File: src/rtl/operate_sequencer.sv
// LC-3 operate-instruction sequencer: accepts ADD/AND/NOT words, drives the
// ALU onto the bus, writes DR back and tracks the NZP condition codes.
module operate_sequencer #(
  parameter logic [2:0] NZP_RST  = 3'b010,
  parameter bit         ERR_HOLD = 1'b0
) (
  input  logic        clk,
  input  logic        reset,
  input  logic        instr_valid,
  output logic        instr_ready,
  input  logic [15:0] instr,
  input  logic        abort,
  output logic [2:0]  ir_11_9,
  output logic [2:0]  ir_8_6,
  output logic [2:0]  ir_2_0,
  output logic        ir_5,
  output logic [4:0]  ir_4_0,
  output logic [1:0]  sr1mux,
  output logic [1:0]  drmux,
  output logic [1:0]  aluk,
  output logic        gate_alu,
  output logic        ld_reg,
  input  logic [15:0] alu_bus,
  output logic [2:0]  nzp,
  output logic        done,
  output logic        illegal
);

  typedef enum logic [2:0] {
    S_IDLE,
    S_DECODE,
    S_EXEC,
    S_DONE,
    S_ERR
  } state_t;

  state_t      r_state;
  logic [15:0] r_ir;
  logic [1:0]  r_aluk;
  logic [2:0]  r_nzp;
  logic        r_gate;
  logic        r_ld;
  logic        r_done;
  logic        r_illegal;
  logic        r_ready;

  logic [3:0]  w_in_op;
  logic [3:0]  w_ir_op;
  logic [1:0]  w_in_aluk;
  logic        w_ir_legal;
  logic [2:0]  w_nzp;

  assign w_in_op = instr[15:12];
  assign w_ir_op = r_ir[15:12];

  // aluk is decoded from the incoming word so it is stable through DECODE
  always_comb begin
    w_in_aluk = 2'b11;
    unique case (1'b1)
      (w_in_op == 4'b0001): w_in_aluk = 2'b00;
      (w_in_op == 4'b0101): w_in_aluk = 2'b01;
      (w_in_op == 4'b1001): w_in_aluk = 2'b10;
      default:              w_in_aluk = 2'b11;
    endcase
  end

  assign w_ir_legal = (w_ir_op == 4'b0001) ||
                      (w_ir_op == 4'b0101) ||
                      (w_ir_op == 4'b1001);

  always_comb begin
    w_nzp = 3'b001;
    unique case (1'b1)
      alu_bus[15]:         w_nzp = 3'b100;
      (alu_bus == 16'h0):  w_nzp = 3'b010;
      default:             w_nzp = 3'b001;
    endcase
  end

  always_ff @(posedge clk or negedge reset) begin
    if (!reset) begin
      r_state   <= S_IDLE;
      r_ir      <= 16'h0;
      r_aluk    <= 2'b11;
      r_nzp     <= NZP_RST;
      r_gate    <= 1'b0;
      r_ld      <= 1'b0;
      r_done    <= 1'b0;
      r_illegal <= 1'b0;
      r_ready   <= 1'b1;
    end else begin
      r_gate    <= 1'b0;
      r_ld      <= 1'b0;
      r_done    <= 1'b0;
      r_illegal <= 1'b0;
      unique case (r_state)
        S_IDLE: begin
          if (instr_valid) begin
            r_ir    <= instr;
            r_aluk  <= w_in_aluk;
            r_ready <= 1'b0;
            r_state <= S_DECODE;
          end
        end
        S_DECODE: begin
          if (abort) begin
            r_aluk  <= 2'b11;
            r_ready <= 1'b1;
            r_state <= S_IDLE;
          end else if (w_ir_legal) begin
            r_gate  <= 1'b1;
            r_ld    <= 1'b1;
            r_state <= S_EXEC;
          end else begin
            r_illegal <= 1'b1;
            r_state   <= S_ERR;
          end
        end
        S_EXEC: begin
          r_nzp   <= w_nzp;
          r_aluk  <= 2'b11;
          r_done  <= 1'b1;
          r_state <= S_DONE;
        end
        S_DONE: begin
          r_ready <= 1'b1;
          r_state <= S_IDLE;
        end
        S_ERR: begin
          if (!(ERR_HOLD && instr_valid)) begin
            r_ready <= 1'b1;
            r_state <= S_IDLE;
          end
        end
        default: begin
          r_ready <= 1'b1;
          r_state <= S_IDLE;
        end
      endcase
    end
  end

  assign instr_ready = r_ready;
  assign ir_11_9     = r_ir[11:9];
  assign ir_8_6      = r_ir[8:6];
  assign ir_2_0      = r_ir[2:0];
  assign ir_5        = r_ir[5];
  assign ir_4_0      = r_ir[4:0];
  assign sr1mux      = 2'b01;
  assign drmux       = 2'b00;
  assign aluk        = r_aluk;
  assign gate_alu    = r_gate;
  assign ld_reg      = r_ld;
  assign nzp         = r_nzp;
  assign done        = r_done;
  assign illegal     = r_illegal;

endmodule
File: config.mk
export PLATFORM = asap7
export DESIGN_NAME = operate_sequencer
export DESIGN_NICKNAME = d
export VERILOG_FILES = /design/src/rtl/operate_sequencer.sv
export SDC_FILE = /design/constraint.sdc
export NUM_CORES = 1
export LEC_CHECK = 0
export BUFFER_PORTS_ARGS = -buffer_cell BUFx4_ASAP7_75t_R
export CAP_MARGIN = 20
export CORE_UTILIZATION = 49
export CORNER = WC
export DETAILED_ROUTE_END_ITERATION = 10
export GPL_TIMING_DRIVEN = 0
export PLACE_DENSITY = 0.86
export SETUP_SLACK_MARGIN = 10.0
export SLEW_MARGIN = 20
export SYNTH_ARGS = -nofsm -noshare
export SYNTH_HDL_FRONTEND = slang
export SYNTH_SLANG_ARGS = --single-unit
File: constraint.sdc
# times in ps, capacitances in fF
create_clock -name clk -period 317 [get_ports clk]
set_input_delay 31.7 -clock clk [delete_from_list [all_inputs] [get_ports clk]]
set_output_delay 31.7 -clock clk [all_outputs]
set_load 10 [all_outputs]
==> summary.md, run 1 <==
| Metric | Value |
|---|---|
| Status | completed |
| RSZ-0062 raised after global routing | yes |
| Pre-CTS setup slack | 1.75 ps |
| Syn avg cell area | 0.137 um^2 |
| H-tree Lvls | 1 |
| Fmax | 3.18 GHz |
| DP HPWL | 314 um |
| DIE HEIGHT | 8.50 um |
| Synth cell types | 26 |
| GRT overflow | 0 |
| Slew margin rel. | 0.506 |
| Cells after Synth | 151 |
| Residual DRC | 0 |
| Worst-path fanout max | 7 |
| Final hold violation count | 0 |
| # diodes | 0 |
| Clock Path Buffers | 2 |
| Most used DFF post-synth | DFFASRHQNx1 |
| Die area | 72.2 um^2 |
| Final period utilization | 0.993 |
| Crit-path cells | BUFx6f -> AND4x2 -> BUFx3 -> AO21x1 |
| # rows | 23 |
| CP Depth | 4 |
| Max stage delay on crit path | 103 ps |
| FF+latch count, synth | 28 |
| CP endpoint kind | flop |
| Simple-gate portion of the synthesized area | 0.176 |
| Final Max Slew Viols | 0 |
| Vias in the first global route | 1,837 |
| Mapped Area | 20.7 um^2 |
| Reg2reg path depth | 4 |
| Worst EP required | 367 ps |
| Port bufs | 60 |
| Reg with most FFs | r_ir |
| First-pass GRT wire length | 742 um |
| Max cap viols | 0 |
| Clock Tree Root | BUFx2 |
| Total power draw | 0.000592 W |
| Compound-gate portion of the synthesized area | 0.135 |
| GRT Total Usage | 0.0813 |
| Via count | 1,817 |
| Kind of critical path | flop to flop |
| CTS Buf Count | 3 |
| Synth warn | 1 |
| Data arrival time of the critical path | 365 ps |
| Post-synth ARST share | 1.00 |
| P_leak | 380 nW |
| Worst-margin pin slew | 158 ps |
| Detail Route Antenna Nets | 0 |
| Detailed Routing Iterations Pass 1 | 3 |
| Final hold slack | 1.86 ps |
| Vias per cell | 5.47 |
| Hold Path Stages | 3 |
| Most frequent cells in the layout | 60 x BUFx2, 45 x BUFx4, 30 x INVx1 |
| # fillers | 164 |
| Critical path's top delay family | flip-flops |
| Largest family of logic cells by synthesized area | simple AND/OR/NAND/NOR gates |
| Setup ws final | 2.23 ps |
| Final Core Density | 0.843 |
| Reg2reg setup slack | 2 ps |
| Pwr Density | 17,600 mW/mm^2 |
| Adder-Cell Fraction of Synth Area | 0 |
| Critical path buffers and inverters | 2 |
| Worst hold path type | input pin to flop |
| Clock transition at path regs | 65 ps |
| P&R area growth vs syn | 62.8% |
| CTS sink cnt | 28 |
| Setup TNS | 0 ps |
| # IOs | 65 |
| Core Box Area | 39.9 um^2 |
| Drt wl/cell | 1.56 um |
| XOR/XNOR Fraction of Synth Area | 0 |
| Clock Latency Late Sink | 75 ps |
| Die extent in x | 8.50 um |
| Maximum number of pins on one net before global-route repair | 25 |
| Starting Density | 0.518 |
| Type of origin of the critical path | flop |
| TritonCTS clock tree | done |
| Final #Nets | 324 |
| Commonest non-fill, non-tap cell in the layout | BUFx2 |
| Max reg flops | 16 |
| Max rail drop VDD | 8400 uV |
| Final WL | 518 um |
| Initial drt markers | 26 |
| Register area share after synthesis | 0.513 |
| Worst Skew | 8.36 ps |
| CP max stage cell | DFFASRHQNx1 |
| Final setup fails | 0 |
| Final min period | 315 ps |
| Share of layout cells above drive strength 1 | 0.542 |
| GPL Wtd Cong | 0.486 |
[cell families after synthesis]
group	Yosys count
AOI/OAI and AO/OA	27
and+or+nand+nor	37
other	2
buffers and inverters	57
DFF	28
[path summary, 6_finish.rpt]
kind	from	to
max in group asynchronous	reset	r_state[2]
min	instr_valid	instr_ready
max reg2reg	r_state[1]	r_ir[1]
max	r_state[1]	r_ir[1]
min reg2reg	aluk[1]	aluk[1]
min in group asynchronous	reset	instr_ready
[cell usage after synthesis, types with 2 or more instances]
| cell | instances | area (um^2) |
|---|---|---|
| AND3x1 | 2 | 0.175 |
| AND5x1 | 2 | 0.233 |
| AO21x1 | 6 | 0.525 |
| AO21x2 | 11 | 1.12 |
| AOI21x1 | 2 | 0.233 |
| BUFx2 | 20 | 1.46 |
| BUFx3 | 2 | 0.175 |
| BUFx6f | 3 | 0.437 |
| DFFASRHQNx1 | 28 | 10.6 |
| INVx1 | 31 | 1.36 |
| NAND2x1 | 4 | 0.350 |
| NOR2x1 | 19 | 1.66 |
| OA211x2 | 2 | 0.233 |
| OA21x2 | 3 | 0.306 |
| OR3x1 | 2 | 0.175 |
| OR4x1 | 3 | 0.306 |
| OR5x1 | 2 | 0.233 |
[power breakdown]
group | total [W] | leakage [nW] | switching [W] | internal (W)
combinational | 0.000415 | 312 | 0.000232 | 0.000182
clock | 0.0000299 | 2.83 | 0.0000221 | 0.00000772
sequential | 0.000148 | 64.8 | 0.0000195 | 0.000128
total | 0.000592 | 380 | 0.000274 | 0.000318
[through the flow]
step                      cell area (um^2)  instances
after detailed placement              29.5        287
after floorplan                       22.0        181
after global placement                29.5        287
after CTS                             32.9        328
after global routing                  33.7        332
final                                 33.7        332
[routing by layer]
metal	vias up	global-route usage	share of wire	routed length, um
M7	-	0	0	0
M6	0	0	0	0
M5	0	0.0494	0.087	45
M4	50	0.0173	0.095	49
M3	152	0.178	0.54	281
M2	924	0.153	0.27	142
M1	691	-	-	-
[cell type report]
| cell class | instances | area [um^2] | area share |
|---|---|---|---|
| Timing Repair Buffer | 102 | 9.74 | 0.289 |
| Tap cell | 46 | 1.34 | 0.0399 |
| Buffer | 26 | 2.30 | 0.0685 |
| Sequential cell | 28 | 10.6 | 0.315 |
| Tie cell | 32 | 1.40 | 0.0416 |
| Clock buffer | 3 | 0.219 | 0.00650 |
| Inverter | 31 | 1.37 | 0.0407 |
| Multi-Input combinational cell | 64 | 6.66 | 0.198 |
[tightest hold or removal path, stage by stage]
cell	delay [ps]
BUFx4	32
AO32x1	35
NAND2x1	12
[what timing repair did]
action	4_1_cts	5_1_grt
pin swaps	1	5
gates cloned	2	0
resized for setup	24	13
hold endpoints to repair	45	0
hold buffers	20	0
endpoints found under the setup margin	30	29
setup buffers	16	4
Power figures use the tool's default switching activity.
==> inputs of run 2 (changes only) <==
--- a/config.mk
+++ b/config.mk
@@ -7,6 +7,7 @@
 export LEC_CHECK = 0
 export BUFFER_PORTS_ARGS = -buffer_cell BUFx4_ASAP7_75t_R
 export CAP_MARGIN = 20
+export CORE_MARGIN = 0.5
 export CORE_UTILIZATION = 49
 export CORNER = WC
 export DETAILED_ROUTE_END_ITERATION = 10
==> run 2 against run 1 <==
  * Non-clock buffer count is 1 lower
  * Via count fell by 0.61%
  * Core utilization grew 1.6 points
  * Global-route usage up 2.7 points
  * Setup slack lost 5.6 ps
  * Sequential power is essentially flat
  * Worst hold slack gained 4.9 ps
  * Cell area grew 1.9%
  * Die area is 22% lower
  * The run now ends with negative setup slack unresolved
==> summary.md, run 2 (synthesized netlist as in run 1, its figures left out) <==
| Metric | Value |
|---|---|
| Pre-CTS setup slack | 3.45 ps |
| Clock Latency Late Sink | 77 ps |
| Slew margin rel. | 0.375 |
| Worst-margin pin slew | 200 ps |
| Die area | 56.2 um^2 |
| DP HPWL | 281 um |
| Reg with most FFs | r_ir |
| GPL Wtd Cong | 0.478 |
| Sw power | 0.000276 W |
| Drt wl/cell | 1.44 um |
| M2 Usage GRT | 0.208 |
| DIE HEIGHT | 7.50 um |
| Commonest non-fill, non-tap cell in the layout | BUFx2 |
| Clock Tree Root | BUFx2 |
| Final period utilization | 1.01 |
| Max rail drop VDD | 8760 uV |
| M3 Use GR | 0.242 |
| # IOs | 65 |
| # fillers | 145 |
| Failing checks | negative setup slack |
| Status | complete, but fails checks |
| CTS Buf Count | 3 |
| Finished Layout Cells | 332 |
| TritonCTS clock tree | done |
| Int Pwr | 0.000336 W |
| Worst-path fanout max | 7 |
| Comb pwr share | 0.693 |
| P_leak | 401 nW |
| Clock Power Share | 0.065 |
| Core Box Area | 39.9 um^2 |
| Die extent in x | 7.50 um |
| H-tree Lvls | 1 |
| Worst hold path type | input pin to flop |
| M4 GRT Util | 0.0185 |
| Final Core Density | 0.859 |
| Max reg flops | 16 |
| Via count | 1,806 |
| CTS sink cnt | 28 |
| # rows | 23 |
| Setup TNS | -4.93 ps |
| Maximum number of pins on one net before global-route repair | 29 |
| P&R area growth vs syn | 65.8% |
| Vias in the first global route | 1,834 |
| GRT Total Usage | 0.108 |
| GRT overflow | 0 |
| GR peak layer | M3 |
| Final #Nets | 323 |
| Final setup fails | 3 |
| Initial drt markers | 16 |
| First-pass GRT wire length | 772 um |
| CP endpoint kind | flop |
| Sequential Power Share | 0.242 |
| Type of origin of the critical path | flop |
| Setup ws final | -3.41 ps |
| Worst Skew | 8.99 ps |
| Total power draw | 0.000613 W |
| Detailed Routing Iterations Pass 1 | 2 |
| Clock transition at path regs | 73 ps |
| Starting Density | 0.518 |
| Max cap viols | 0 |
| Most frequent cells in the layout | 53 x BUFx2, 45 x BUFx4, 30 x INVx1 |
| Pwr Density | 17,900 mW/mm^2 |
| Vias per cell | 5.44 |
| Share of layout cells above drive strength 1 | 0.545 |
| Kind of critical path | flop to flop |
| RSZ-0062 raised after global routing | yes |
| Worst EP required | 397 ps |
| Data arrival time of the critical path | 401 ps |
| # diodes | 0 |
| Clock Path Buffers | 2 |
| Final hold violation count | 0 |
| Fmax | 3.12 GHz |
| Final min period | 320 ps |
| Detail Route Antenna Nets | 0 |
| Port bufs | 60 |
| Placed Instances | 287 |
| Final Max Slew Viols | 0 |
| Switching share of power | 0.450 |
| Residual DRC | 0 |
| Final WL | 477 um |
-- run 2: cell types whose count changed in the layout (fill, tap and decap cells not counted) --
cell,delta
BUFx2,-7
BUFx8,+1
BUFx3,+3
NOR2x2,+1
BUFx4f,-7
BUFx6f,+10
NOR2x1,-1
-- run 2: what timing repair did --
item	4_1_cts	5_1_grt
hold buffers	20	1
endpoints found under the hold margin	47	1
setup endpoints to repair	31	35
setup buffers	16	9
gates resized for setup	31	25
pin swaps	2	8
cloned	3	0
-- run 2: critical path: stages (launching register included) --
cell,delay (ps)
DFFASRHQNx1,102
BUFx6f,32
AND4x2,83
BUFx6f,47
NOR2x1,18
AO21x2,41
-- run 2: path summary, 6_finish.rpt --
kind,startpoint,to,slack (ps),cells after the start
worst max-delay path,r_state[1],r_ir[15],-3,5
worst min-delay path,instr[3],r_ir[3],7,3
worst max register to register,r_state[1],r_ir[15],-3,5
worst min register to register,aluk[0],aluk[0],83,1
max in group asynchronous,reset,nzp[1],185,3
min in group asynchronous,reset,r_ir[11],28,3
-- run 2: layout make-up --
type	instances	area (um^2)	share of cell area
clock buffers	4	0.394	0.0115
plain buffers	18	1.78	0.0519
well taps	46	1.34	0.0391
flip-flops and latches	28	10.6	0.310
tie cells	32	1.40	0.0408
repair buffers	109	10.7	0.311
inverters	31	1.37	0.0400
multi-input cells	64	6.72	0.196
-- run 2: routing by layer --
layer,part of all wire,wire [um]
M2,0.29,136
M5,0.073,35
M6,0,0
M3,0.54,259
M4,0.094,45
M7,0,0
-- run 2: through the flow --
stage / cell area, um^2 / hold WS, ps
after floorplan: 22.0 / -11.1
after global placement: 29.5 / 58.9
after detailed placement: 29.5 / 59.2
after CTS: 33.4 / 2.96
after global routing: 34.3 / 2.18
final: 34.3 / 6.75
-- run 2: power by group through the flow --
stage,clock [W],combinational [W],sequential [W]
after floorplan,0,0.000268,0.000149
after global placement,0,0.000340,0.000150
after detailed placement,0,0.000343,0.000151
after CTS,0.0000399,0.000396,0.000146
after global routing,0.0000425,0.000435,0.000150
final,0.0000400,0.000425,0.000148
